**config.mk**
```make
export PLATFORM = ihp-sg13g2
export DESIGN_NAME = seq_compare_unit
export DESIGN_NICKNAME = d
export VERILOG_FILES = /design/src/rtl/seq_compare_unit.sv
export SDC_FILE = /design/constraint.sdc
export NUM_CORES = 1
export LEC_CHECK = 0
export BUFFER_PORTS_ARGS = -buffer_cell sg13g2_buf_4
export CAP_MARGIN = 25
export CORE_MARGIN = 20
export CORE_UTILIZATION = 60
export CTS_BUF_LIST = sg13g2_buf_4 sg13g2_buf_8
export CTS_CLUSTER_SIZE = 4
export DETAILED_ROUTE_END_ITERATION = 10
export PLACE_DENSITY = 0.95
export SYNTH_ARGS = -nofsm -noshare
export SYNTH_HDL_FRONTEND = slang
export SYNTH_SLANG_ARGS = --single-unit
```
**constraint.sdc**
```tcl
create_clock -name clk -period 4.8 [get_ports clk]
set_input_delay 0.72 -clock clk [delete_from_list [all_inputs] [get_ports clk]]
set_output_delay 0.72 -clock clk [all_outputs]
set_load 0.1 [all_outputs]
```
**src/rtl/seq_compare_unit.sv**
```systemverilog
`default_nettype none
// ============================================================================
// Module      : seq_compare_unit
// Description : Multi-cycle SLT/SLTU unit, compares CHUNK bits per cycle from
//               the MSB end and stops at the first differing chunk.
// Revision    : 1.0 - initial release
// ============================================================================
module seq_compare_unit #(
    parameter int WIDTH = 64,
    parameter int CHUNK = 8
) (
    input  logic             clk,
    input  logic             rst,
    input  logic             in_valid,
    output logic             in_ready,
    input  logic [WIDTH-1:0] rs1,
    input  logic [WIDTH-1:0] rs2,
    input  logic             is_unsigned,
    output logic             out_valid,
    input  logic             out_ready,
    output logic [WIDTH-1:0] result,
    output logic             lt,
    output logic             eq,
    output logic             busy
);

    localparam int NCHUNK = WIDTH / CHUNK;
    localparam int IDXW   = (NCHUNK > 1) ? $clog2(NCHUNK) : 1;

    localparam logic [1:0] S_IDLE = 2'd0;
    localparam logic [1:0] S_RUN  = 2'd1;
    localparam logic [1:0] S_DONE = 2'd2;

    localparam logic [IDXW-1:0]  IDX_TOP   = IDXW'(NCHUNK - 1);
    localparam logic [WIDTH-1:0] SIGN_MASK = {1'b1, {(WIDTH-1){1'b0}}};

    logic [1:0]       state_q, state_d;
    logic [WIDTH-1:0] a_q, a_d;
    logic [WIDTH-1:0] b_q, b_d;
    logic [IDXW-1:0]  idx_q, idx_d;
    logic             lt_q, lt_d;
    logic             eq_q, eq_d;

    logic [CHUNK-1:0] w_a_chunk [NCHUNK];
    logic [CHUNK-1:0] w_b_chunk [NCHUNK];
    logic [CHUNK-1:0] w_cur_a;
    logic [CHUNK-1:0] w_cur_b;

    generate
        for (genvar i = 0; i < NCHUNK; i++) begin : g_chunk
            assign w_a_chunk[i] = a_q[i*CHUNK +: CHUNK];
            assign w_b_chunk[i] = b_q[i*CHUNK +: CHUNK];
        end
    endgenerate

    assign w_cur_a = w_a_chunk[idx_q];
    assign w_cur_b = w_b_chunk[idx_q];

    always_ff @(posedge clk) begin
        if (rst) begin
            state_q <= S_IDLE;
            a_q     <= '0;
            b_q     <= '0;
            idx_q   <= '0;
            lt_q    <= 1'b0;
            eq_q    <= 1'b0;
        end else begin
            state_q <= state_d;
            a_q     <= a_d;
            b_q     <= b_d;
            idx_q   <= idx_d;
            lt_q    <= lt_d;
            eq_q    <= eq_d;
        end
    end

    always_comb begin
        state_d = state_q;
        a_d     = a_q;
        b_d     = b_q;
        idx_d   = idx_q;
        lt_d    = lt_q;
        eq_d    = eq_q;
        case (state_q)
            S_IDLE: begin
                if (in_valid) begin
                    // Flipping the sign bit maps two's-complement order onto unsigned order.
                    a_d     = rs1 ^ (is_unsigned ? '0 : SIGN_MASK);
                    b_d     = rs2 ^ (is_unsigned ? '0 : SIGN_MASK);
                    idx_d   = IDX_TOP;
                    state_d = S_RUN;
                end
            end
            S_RUN: begin
                if (w_cur_a != w_cur_b) begin
                    lt_d    = (w_cur_a < w_cur_b);
                    eq_d    = 1'b0;
                    state_d = S_DONE;
                end else if (idx_q == '0) begin
                    lt_d    = 1'b0;
                    eq_d    = 1'b1;
                    state_d = S_DONE;
                end else begin
                    idx_d = idx_q - 1'b1;
                end
            end
            S_DONE: begin
                if (out_ready) begin
                    state_d = S_IDLE;
                end
            end
            default: state_d = S_IDLE;
        endcase
    end

    always_comb begin
        in_ready  = (state_q == S_IDLE);
        out_valid = (state_q == S_DONE);
        busy      = (state_q != S_IDLE);
        lt        = lt_q;
        eq        = eq_q;
        result    = {{(WIDTH-1){1'b0}}, lt_q};
    end

endmodule
`default_nettype wire
```
# After elaboration in Yosys (flattened, before gate mapping)

Index checks and enable logic that the tools add are counted.

Add/subtract/negate cells: 1
$lt $le $gt $ge: 2
Eq/ne operators: 8
Mux-type cells: 20
Bitwise operators: 3
Reduce and logical (&&, ||, !) cells: 9

Operators by type and width:

| kind                                             | number |
|---|---|
| bitwise XOR 64 bit                               | 2 |
| 2-to-1 mux 64 bit                                | 1 |
| binary-select mux 8 bit (select 3 bit)           | 2 |
| 2-to-1 mux 8 bit                                 | 4 |
| 2-to-1 mux 3 bit                                 | 3 |
| < comparator 8 bit                               | 1 |
| 2-to-1 mux 2 bit                                 | 4 |
| != test 8 bit                                    | 1 |
| != test 2 bit, second input constant             | 3 |
| case mux 2 bit (3 select lines)                  | 1 |
| case mux 3 bit (2 select lines)                  | 1 |
| nonzero test 2 bit                               | 3 |
| >= comparator 4 bit, second input constant       | 1 |
| 2-to-1 mux 1 bit                                 | 4 |
| inverter 3 -> 4 bit                              | 1 |
| AND reduction 2 bit                              | 2 |
| AND reduction 4 bit                              | 1 |
| zero test 3 bit                                  | 1 |
| != test 3 bit, second input constant             | 1 |
| AND reduction 3 bit                              | 1 |
| subtractor 3 x 1 -> 3 bit, second input constant | 1 |
| == test 2 x 1 -> 1 bit, second input constant    | 1 |
| == test 2 bit, second input constant             | 1 |
| zero test 2 bit                                  | 1 |
| != test 2 x 1 -> 1 bit, second input constant    | 1 |

Bits in registers: 135
Bits of input ports: 133
Output and inout port bits: 69
Logic and storage cells: 49

# Logic depth before layout (Yosys ltp)

Gate-level depths: netlist (run 1).

Depth after elaboration: 7
Gate-level depth with buffers: 9
Mapped depth without buffers: 7

# Least setup slack after synthesis (run 1)

Ideal clock, no wire load.

Kind: reg2out
From: register state_q[1]
To: output port busy
Arrival: 1,511 ps
Required time: 4,080 ps
Slack: 2,569 ps
Stages on the path, launching flop included: 3
Buffers on the path: 0
Cells stage by stage: dfrbpq_1 -> nor2_1 -> inv_1

Word-level cells in the longest chain between the ends: 1

Ends and longest elaborated chain:

| what                   | RTL line | RTL |
|---|---|---|
| start, declared        | 37       | `logic [1:0] state_q, state_d;` |
| start signal, assigned | 68       | `state_q <= state_d;` |
| nonzero test 2 bit     | 119      | `busy = (state_q != S_IDLE);` |
| end, declared          | 24       | `output logic busy` |

Every way passes these cells.

# Worst setup path in the final report (run 1)

From: register idx_q[0]
To: register idx_q[0]

Word-level cells in the longest chain between the ends: 7
Elaborated cells on any way between the ends: 16
Those cells by class: add/sub (1); eq/ne (3); mux (9); bitwise (1); reduce/logical (2)

Ends and longest elaborated chain:

| what                                                      | RTL line | RTL |
|---|---|---|
| start, declared                                           | 40       | `logic [IDXW-1:0] idx_q, idx_d;` |
| start signal, assigned                                    | 71       | `idx_q <= idx_d;` |
| inverter 3 -> 4 bit (implied by the code)                 | 56, 57   |  |
| binary-select mux 8 bit (select 3 bit) (on tied branches) | 56, 57   |  |
| 2-to-1 mux 8 bit (on tied branches) (2 in a row)          | 56, 57   |  |
| != test 8 bit                                             | 95       | `if (w_cur_a != w_cur_b) begin` |
| != test 2 bit (no source line)                            | -        |  |
| AND reduction 4 bit (no source line)                      | -        |  |

Several ways; a longest one is shown, not always the timed one. The select of a mux whose other input is x is not followed.
A chain may end at the register's enable or synchronous reset.

==> results of run 1 <==
## sequential cells by signal, summed over array words and instances, names as in the netlist
signal and cells:
eq 1, idx_q 3, a_q 64, lt 1
state_q 2, b_q 64
## cell type report
cell class / instances / area, um2 / share of cell area [%]
Clock buffer: 49 / 1160 / 6.62
Inverter: 7 / 39.9 / 0.229
Multi-Input combinational cell: 516 / 5600 / 32.1
Timing Repair Buffer: 217 / 2580 / 14.8
Clock inverter: 7 / 38.1 / 0.218
Tie cell: 198 / 1440 / 8.23
Sequential cell: 135 / 6610 / 37.9
## Yosys cell counts (2+ instances only)
library cell    n
and2_1          2
buf_1         112
xnor2_1        24
nand2_1       260
buf_8           3
inv_1           6
mux2_1         14
nor2b_1         8
mux4_1         36
nor3_1          3
buf_16          3
nand2b_1        3
mux2_2          3
or4_1           2
nor2_1          7
a221oi_1        6
buf_2           2
nand4_1         2
nand3_1         2
o21ai_1         3
or2_1           3
dfrbpq_1      135
a21oi_1       136
## logic make-up (layout without fill, tap and decap cells)
kind of cell	after synthesis	count (layout)	synth area share (%)
AND/OR/NAND/NOR	293	293	16.5
AO/OA/AOI/OAI	146	146	10.2
flip-flops	135	135	49.7
buffers and inverters	128	280	8.20
other	2	198	0.109
multiplexers	53	53	12.7
XOR/XNOR	24	24	2.62
## stage by stage
stage	util [%]	cell area (um2)	hold slack [ns]
after floorplan	-	14700	0.273
after global placement	76.1	16300	0.285
after detailed placement	76.1	16300	0.294
after CTS	81.7	17500	0.302
after global routing	81.7	17500	0.319
final	81.7	17500	0.305
## power groups by stage
stage / registers [W] / logic (W) / clock network (W)
6_report: 0.00168 / 0.000615 / 0.00115
5_1_grt: 0.00169 / 0.000645 / 0.00118
4_1_cts: 0.00168 / 0.000595 / 0.00113
3_5_place_dp: 0.00169 / 0.000563 / 0
3_3_place_gp: 0.00168 / 0.000545 / 0
2_1_floorplan: 0.00167 / 0.000439 / 0
## worst max-delay path, cell delays in order (launching register included)
cell	delay, ns
dfrbpq_1	0.29
buf_1	0.28
buf_1	0.32
mux4_1	0.35
mux2_1	0.18
xnor2_1	0.16
nand4_1	0.25
nor4_2	0.33
o21ai_1	0.17
a221oi_1	0.24
## final timing paths
path                                  to  startpoint  cells past startpoint  slack (ns)
worst min-delay path             a_q[23]     a_q[23]                      2        0.30
worst max register to register  idx_q[0]    idx_q[0]                      9        2.05
worst min register to register   a_q[23]     a_q[23]                      2        0.30
worst max-delay path            idx_q[0]    idx_q[0]                      9        2.05
## layer usage
metal | GRT usage (%) | vias up | wire length, um
Metal5 | 0 | - | 91
Metal4 | 3.22 | 9 | 4650
Metal3 | 20.0 | 595 | 15500
Metal2 | 37.5 | 3389 | 18900
Metal1 | - | 3225 | -
==> impl_metrics.py, run 1 <==
metrics = {
    "floorplan": {
        "dieArea_mm2": 0.0357,
        "row_count": 38,
        "start_util_pct": 62.3,
        "coreArea_mm2": 0.0214,
        "nWellTaps": 0,
        "die_h_um": 189,
        "ios": 202,
        "die_w_um": 189,
    },
    "power_and_ir_drop": {
        "vdd_drop_max_v": 0.00367,
        "seq_power_share_pct": 48.9,
        "power_density_mw_per_mm2": 197,
        "pwr-share-comb_pct": 17.9,
        "totalPowerFinal_w": 0.00344,
        "swShare_pct": 23.8,
        "p_leak_nw": 397,
        "p_int_w": 0.00262,
        "switching_power_w": 0.000818,
        "power_frac_clock_pct": 33.3,
    },
    "clock_tree": {
        "cts_setup_buffers": 0,
        "clock_path_buffers": 3,
        "hold_buffers": 0,
        "cts.sinks": 135,
        "cts_buffers": 49,
        "ctsRootBufferMaster": "buf_8",
        "htreeDepth": 5,
        "cts_tree": "built",
        "clk_latency_ns": 0.30,
        "post_cts_resized": 0,
        "clk_pin_slew_ns": 0.03,
    },
    "timing": {
        "fanout_violations": 1,
        "setup_viol": 0,
        "fin_worst_skew_ns": 0.00941,
        "hold_viol": 0,
        "tightest_slew_ns": 0.437,
        "fin_crit_ns": 2.75,
        "setup_tns_ns": 0,
        "setup_ws_ns": 2.05,
        "clock.fmax_mhz": 364,
        "slew_headroom_pct": 82.6,
        "min_period_over_period_pct": 57.2,
        "rsz0062_at_grt": "no",
        "slew_violations": 0,
    },
    "routing": {
        "drt_pass1_iterations": 5,
        "drtIter0Drc": 798,
        "vias_per_cell": 6.39,
        "drc_errors": 0,
        "postRouteAntennaNets": 0,
        "wl_per_cell_um": 34.7,
        "num_vias": 7218,
        "routed_wl_um": 39200,
    },
    "yosys": {
        "ys_ff_latch": 135,
        "synthTopCellsByArea": "dfrbpq_1, nand2_1, mux4_1, a21oi_1, buf_1",
        "synth_ff_type": "dfrbpq_1",
        "synthesis.area_mm2": 0.0133,
        "synth_area_per_cell_um2": 17.0,
        "ys_seq_area_share_pct": 49.7,
        "ys_types": 29,
        "synth_top_area_cell": "dfrbpq_1",
        "yosysWarnings": 1,
        "synth_top_area_share_pct": 49.7,
        "postSynthCellCount": 781,
    },
    "grt": {
        "grt_pass1_wl_um": 58000,
        "grt_usage_pct": 14.6,
        "grt_pass1_vias": 7199,
        "grt_overflow": 0,
        "grt_start_max_net_pins": 17,
        "grt_antenna_before_repair": 0,
    },
    "cells_and_area": {
        "diodes": 0,
        "drive_above_1_share_pct": 17.0,
        "final_cell_mix": "nand2_1, buf_4, a21oi_1, dfrbpq_1, tiehi",
        "final_nets": 1257,
        "syn2layout_area_growth_pct": 31.1,
        "fillers": 690,
        "final_common_cell": "nand2_1",
        "layout.cells.non_filler": 1129,
    },
    "worst_hold_path": {
        "hp-class": "reg -> reg",
    },
    "critical_path": {
        "critical_path_class": "reg -> reg",
        "crit_fanout": 7,
        "crit_path_end_kind": "flip-flop",
        "required_ns": 4.92,
        "cp_data_arrival_time_ns": 2.87,
        "start_kind": "flip-flop",
    },
    "status": {
        "status": "complete, but fails checks",
        "violations": "max-fanout violations",
    },
    "placed_design": {
        "gp_congestion": 0.594,
        "hpwl_um": 25800,
        "dp.cells": 1073,
        "port_buffers": 138,
        "pre_cts_ws_ns": 2.45,
    },
    "job": {
        "drv_cap": 0,
    },
}
Power figures use the tool's default switching activity.
==> inputs of run 2 (changes only) <==
Settings changed: CORE_UTILIZATION 60 to 50, PLACE_DENSITY 0.95 to 0.87.
Clock period 4.8 ns to 2.5 ns, I/O delays scaled along.
==> impl_metrics.py, run 2 (synthesis gave the netlist of run 1 again) <==
metrics = {
    "cells_and_area": {
        "finish.instance_area_mm2": 0.0175,
        "final_nets": 1261,
        "utilization_pct": 67.7,
        "diodes": 0,
        "final_cell_mix": "nand2_1, buf_4, a21oi_1, dfrbpq_1, tiehi",
        "syn2layout_area_growth_pct": 31.4,
        "layout.cells.non_filler": 1133,
        "reg_top3": "a_q (64), b_q (64), idx_q (3)",
        "final_common_cell": "nand2_1",
        "fillers": 1197,
        "drive_above_1_share_pct": 17.3,
    },
    "critical_path": {
        "crit_fanout": 7,
        "crit_start": "idx_q[1]",
        "rr_startpoint": "idx_q[1]",
        "r2r-end": "idx_q[1]",
        "required_ns": 2.64,
        "rrSetupSlack_ns": 0.34,
        "cp_data_arrival_time_ns": 2.30,
        "reg2regPathDepth": 9,
        "crit_end": "idx_q[1]",
        "crit_top_cell": "buf_1",
        "crit_path_end_kind": "flip-flop",
        "critical_path_class": "reg -> reg",
        "path_cells": "buf_1 -> buf_1 -> mux4_1 -> mux2_1 -> xnor2_1 -> nand4_1 -> nor4_2 -> o21ai_1 -> a221oi_1",
        "start_kind": "flip-flop",
        "cp_slowest_stage_delay_ns": 0.33,
        "critPathSlowestCell": "nor4_2",
    },
    "placed_design": {
        "port_buffers": 138,
        "pre_cts_ws_ns": 0.388,
        "dp.cells": 1077,
        "gp_congestion": 0.648,
        "dpl_cell_area_mm2": 0.0163,
        "hpwl_um": 26400,
    },
    "timing": {
        "rsz0062_at_grt": "no",
        "tightest_slew_ns": 0.341,
        "setup_ws_ns": 0.339,
        "fin_crit_ns": 2.16,
        "min_period_over_period_pct": 86.4,
        "clock.fmax_mhz": 463,
        "setup_viol": 0,
        "setup_tns_ns": 0,
        "hold_viol": 0,
        "slew_headroom_pct": 86.4,
        "fin_worst_skew_ns": 0.0106,
        "slew_violations": 0,
        "fanout_violations": 1,
    },
    "grt": {
        "grt_usage_pct": 10.3,
        "grt_antenna_before_repair": 0,
        "grt_pass1_vias": 6566,
        "grt_overflow": 0,
        "grt_start_max_net_pins": 17,
        "grt_pass1_wl_um": 48400,
    },
    "clock_tree": {
        "hold_buffers": 0,
        "ctsRootBufferMaster": "buf_8",
        "clk_latency_ns": 0.30,
        "post_cts_resized": 0,
        "cts.sinks": 135,
        "cts_buffers": 49,
        "clk_pin_slew_ns": 0.02,
        "htreeDepth": 5,
        "clock_path_buffers": 3,
        "cts_setup_buffers": 0,
        "cts_tree": "built",
    },
    "routing": {
        "wl_per_cell_um": 28.2,
        "num_vias": 6281,
        "routed_wl_um": 32000,
        "drt_pass1_iterations": 5,
        "postRouteAntennaNets": 0,
        "vias_per_cell": 5.54,
        "drtIter0Drc": 415,
        "drc_errors": 0,
    },
    "floorplan": {
        "nWellTaps": 0,
        "die_w_um": 203,
        "row_count": 42,
        "start_util_pct": 51.5,
        "ios": 202,
        "die_h_um": 203,
        "coreArea_mm2": 0.0258,
        "dieArea_mm2": 0.0413,
    },
    "power_and_ir_drop": {
        "power_density_mw_per_mm2": 371,
        "vdd_drop_max_v": 0.00354,
        "p_leak_nw": 642,
    },
    "job": {
        "drv_cap": 0,
    },
    "status": {
        "violations": "max-fanout violations",
        "status": "complete, but fails checks",
    },
    "worst_hold_path": {
        "hp-class": "in -> reg",
    },
}
run 2: critical path, delay by kind of cell, from the launching register on:
kind,cells,cell delay [ns]
simple gates,2,0.56
mux,2,0.33
compound gates,2,0.26
flops,1,0.30
xor+xnor,1,0.10
buf+inv,2,0.45
run 2: final cells by class:
cell class / instances / area, um2 / share of cell area [%]
tie: 198 / 1440 / 8.21
timing repair buffer: 221 / 2610 / 14.9
sequential: 135 / 6610 / 37.8
clock buffer: 49 / 1160 / 6.61
clock inverter: 7 / 38.1 / 0.218
inverter: 7 / 39.9 / 0.228
multi-input combinational: 516 / 5600 / 32.0
run 2: power breakdown:
group	switching, W	total (W)	internal (W)
Combinational	0.000637	0.00110	0.000464
Sequential	0.0000940	0.00323	0.00314
Clock	0.000712	0.00215	0.00144
Total	0.00144	0.00648	0.00504
run 2: layer usage:
| metal | up-vias | track usage [%] | routed length (um) |
|---|---|---|---|
| Metal3 | 219 | 15.5 | 13800 |
| Metal2 | 2839 | 26.9 | 16900 |
| Metal1 | 3219 | - | - |
| Metal4 | 4 | 0.191 | 1290 |
| Metal5 | - | 0 | 13 |
run 2: worst min-delay path by stage:
stage / startpoint / to / slack, ns / cells after the start
after floorplan: a_q[63] / a_q[63] / 0.27 / 2
after global placement: a_q[24] / a_q[24] / 0.29 / 2
after detailed placement: b_q[39] / b_q[39] / 0.29 / 2
after CTS: rs1[6] / a_q[6] / 0.22 / 3
after global routing: rs1[51] / a_q[51] / 0.20 / 3
final: rs1[52] / a_q[52] / 0.24 / 3
run 2: stage by stage:
step / hold slack, ns / total power, W
2_1_floorplan: 0.273 / 0.00406
3_3_place_gp: 0.290 / 0.00429
3_5_place_dp: 0.292 / 0.00432
4_1_cts: 0.223 / 0.00646
5_1_grt: 0.199 / 0.00667
6_report: 0.243 / 0.00648
==> inputs of run 3 (changes only) <==
==> constraint.sdc (replaced) <==
create_clock -name clk -period 2.5 [get_ports clk]
set_input_delay 0.25 -clock clk [delete_from_list [all_inputs] [get_ports clk]]
set_output_delay 0.25 -clock clk [all_outputs]
set_load 0.1 [all_outputs]
==> impl_metrics.py, run 3 (synthesis gave the netlist of run 1 again) <==
metrics = {
    "routing": {
        "postRouteAntennaNets": 0,
        "drtIter0Drc": 342,
        "wl_metal4_um": 1190,
        "num_vias": 6214,
        "routed.top_layer": "Metal5",
        "dr_wl_metal3_um": 13500,
        "vias_per_cell": 5.47,
        "wl_per_cell_um": 27.2,
        "routed_wl_um": 30900,
        "drt_pass1_iterations": 5,
        "drc_errors": 0,
        "wl_metal2_um": 16100,
    },
    "placed_design": {
        "port_buffers": 138,
        "hpwl_um": 25100,
        "gp_congestion": 0.648,
        "dpl_cell_area_mm2": 0.0163,
    },
    "status": {
        "violations": "max-fanout violations",
        "status": "complete, but fails checks",
    },
    "critical_path": {
        "reg2regPathDepth": 8,
        "start_kind": "flip-flop",
        "cp_slowest_stage_delay_ns": 0.32,
        "rr_startpoint": "idx_q[0]",
        "cp_data_arrival_time_ns": 2.23,
        "critical_path_class": "reg -> reg",
        "critPathSlowestCell": "buf_1",
        "crit_path_end_kind": "flip-flop",
        "crit_start": "idx_q[0]",
        "crit_fanout": 7,
        "required_ns": 2.65,
        "path_cells": "buf_1 -> mux4_1 -> mux2_1 -> xnor2_1 -> nand4_1 -> nor4_2 -> o21ai_1 -> a221oi_1",
    },
    "cells_and_area": {
        "diodes": 0,
        "final_common_cell": "nand2_1",
        "reg_top3": "a_q (64), b_q (64), idx_q (3)",
        "final_nets": 1264,
        "final_cell_mix": "nand2_1, buf_4, a21oi_1, dfrbpq_1, tiehi",
        "finish.instance_area_mm2": 0.0175,
        "utilization_pct": 67.9,
        "syn2layout_area_growth_pct": 31.7,
        "fillers": 1158,
        "drive_above_1_share_pct": 17.3,
    },
    "grt": {
        "grt_antenna_before_repair": 0,
        "grt_usage_pct": 9.96,
        "grt_pass1_vias": 6590,
        "grt_overflow": 0,
        "grt_start_max_net_pins": 17,
        "grt_pass1_wl_um": 47300,
    },
    "clock_tree": {
        "clk_latency_ns": 0.30,
        "post_cts_resized": 0,
        "hold_buffers": 0,
        "clk_pin_slew_ns": 0.03,
        "cts.sinks": 135,
        "htreeDepth": 5,
        "cts_tree": "built",
        "ctsRootBufferMaster": "buf_8",
        "cts_setup_buffers": 0,
        "clock_path_buffers": 3,
        "cts_buffers": 49,
    },
    "timing": {
        "rsz0062_at_grt": "no",
        "hold_viol": 0,
        "fin_worst_skew_ns": 0.00574,
        "hold_ws_ns": 0.115,
        "tightest_slew_ns": 0.340,
        "slew_violations": 0,
        "fanout_violations": 1,
        "slew_headroom_pct": 86.4,
        "clock.fmax_mhz": 481,
        "min_period_over_period_pct": 83.1,
        "fin_crit_ns": 2.08,
        "setup_tns_ns": 0,
        "setup_viol": 0,
    },
    "floorplan": {
        "dieArea_mm2": 0.0413,
        "row_count": 42,
        "die_h_um": 203,
        "coreArea_mm2": 0.0258,
        "die_w_um": 203,
        "ios": 202,
        "nWellTaps": 0,
        "start_util_pct": 51.5,
    },
    "job": {
        "drv_cap": 0,
    },
    "power_and_ir_drop": {
        "vdd_drop_max_v": 0.00687,
        "power_density_mw_per_mm2": 371,
        "totalPowerFinal_w": 0.00650,
        "p_leak_nw": 648,
    },
    "worst_hold_path": {
        "hp-class": "in -> reg",
        "hold_depth": 2,
        "holdCritStartpoint": "rst",
    },
}
-- run 3: changes by cell type in the layout (fill, tap and decap cells not counted), sizes merged --
cell / previous run / this run
buf: 270 / 273
-- run 3: where the power goes --
part           switching, W  internal (W)
Clock              0.000734       0.00144
Sequential        0.0000889       0.00314
Combinational      0.000631      0.000469
Total               0.00145       0.00504
-- run 3: path summary, 6_finish.rpt --
| kind | end | slack (ns) |
|---|---|---|
| worst max-delay path | idx_q[0] | 0.42 |
| worst min-delay path | a_q[18] | 0.12 |
| worst max register to register | idx_q[0] | 0.42 |
| worst min register to register | b_q[63] | 0.30 |
-- run 3: per-stage QoR --
stage / cells / worst slack (ns)
floorplan: 977 / 0.739
global placement: 1080 / 0.576
detailed placement: 1080 / 0.466
CTS: 1136 / 0.438
global route: 1136 / 0.326
finish: 1136 / 0.422
-- run 3: critical path: cells and delay by family (launching register included) --
kind / cells / cell delay [ns]
buf+inv: 1 / 0.32
simple gates: 2 / 0.53
mux: 2 / 0.49
flops: 1 / 0.24
xor+xnor: 1 / 0.10
compound gates: 2 / 0.25
-- run 3: cell type report --
| type | instances | area, um2 | area share, % |
|---|---|---|---|
| Timing Repair Buffer | 224 | 2650 | 15.1 |
| Clock inverter | 7 | 38.1 | 0.217 |
| Clock buffer | 49 | 1160 | 6.59 |
| Tie cell | 198 | 1440 | 8.20 |
| Sequential cell | 135 | 6610 | 37.7 |
| Inverter | 7 | 39.9 | 0.228 |
| Multi-Input combinational cell | 516 | 5600 | 31.9 |
-- run 3: routing by layer --
metal	vias up	track usage, %
Metal1	3224	-
Metal2	2791	25.4
Metal3	190	15.4
Metal4	9	0.202
Metal5	-	0.0502
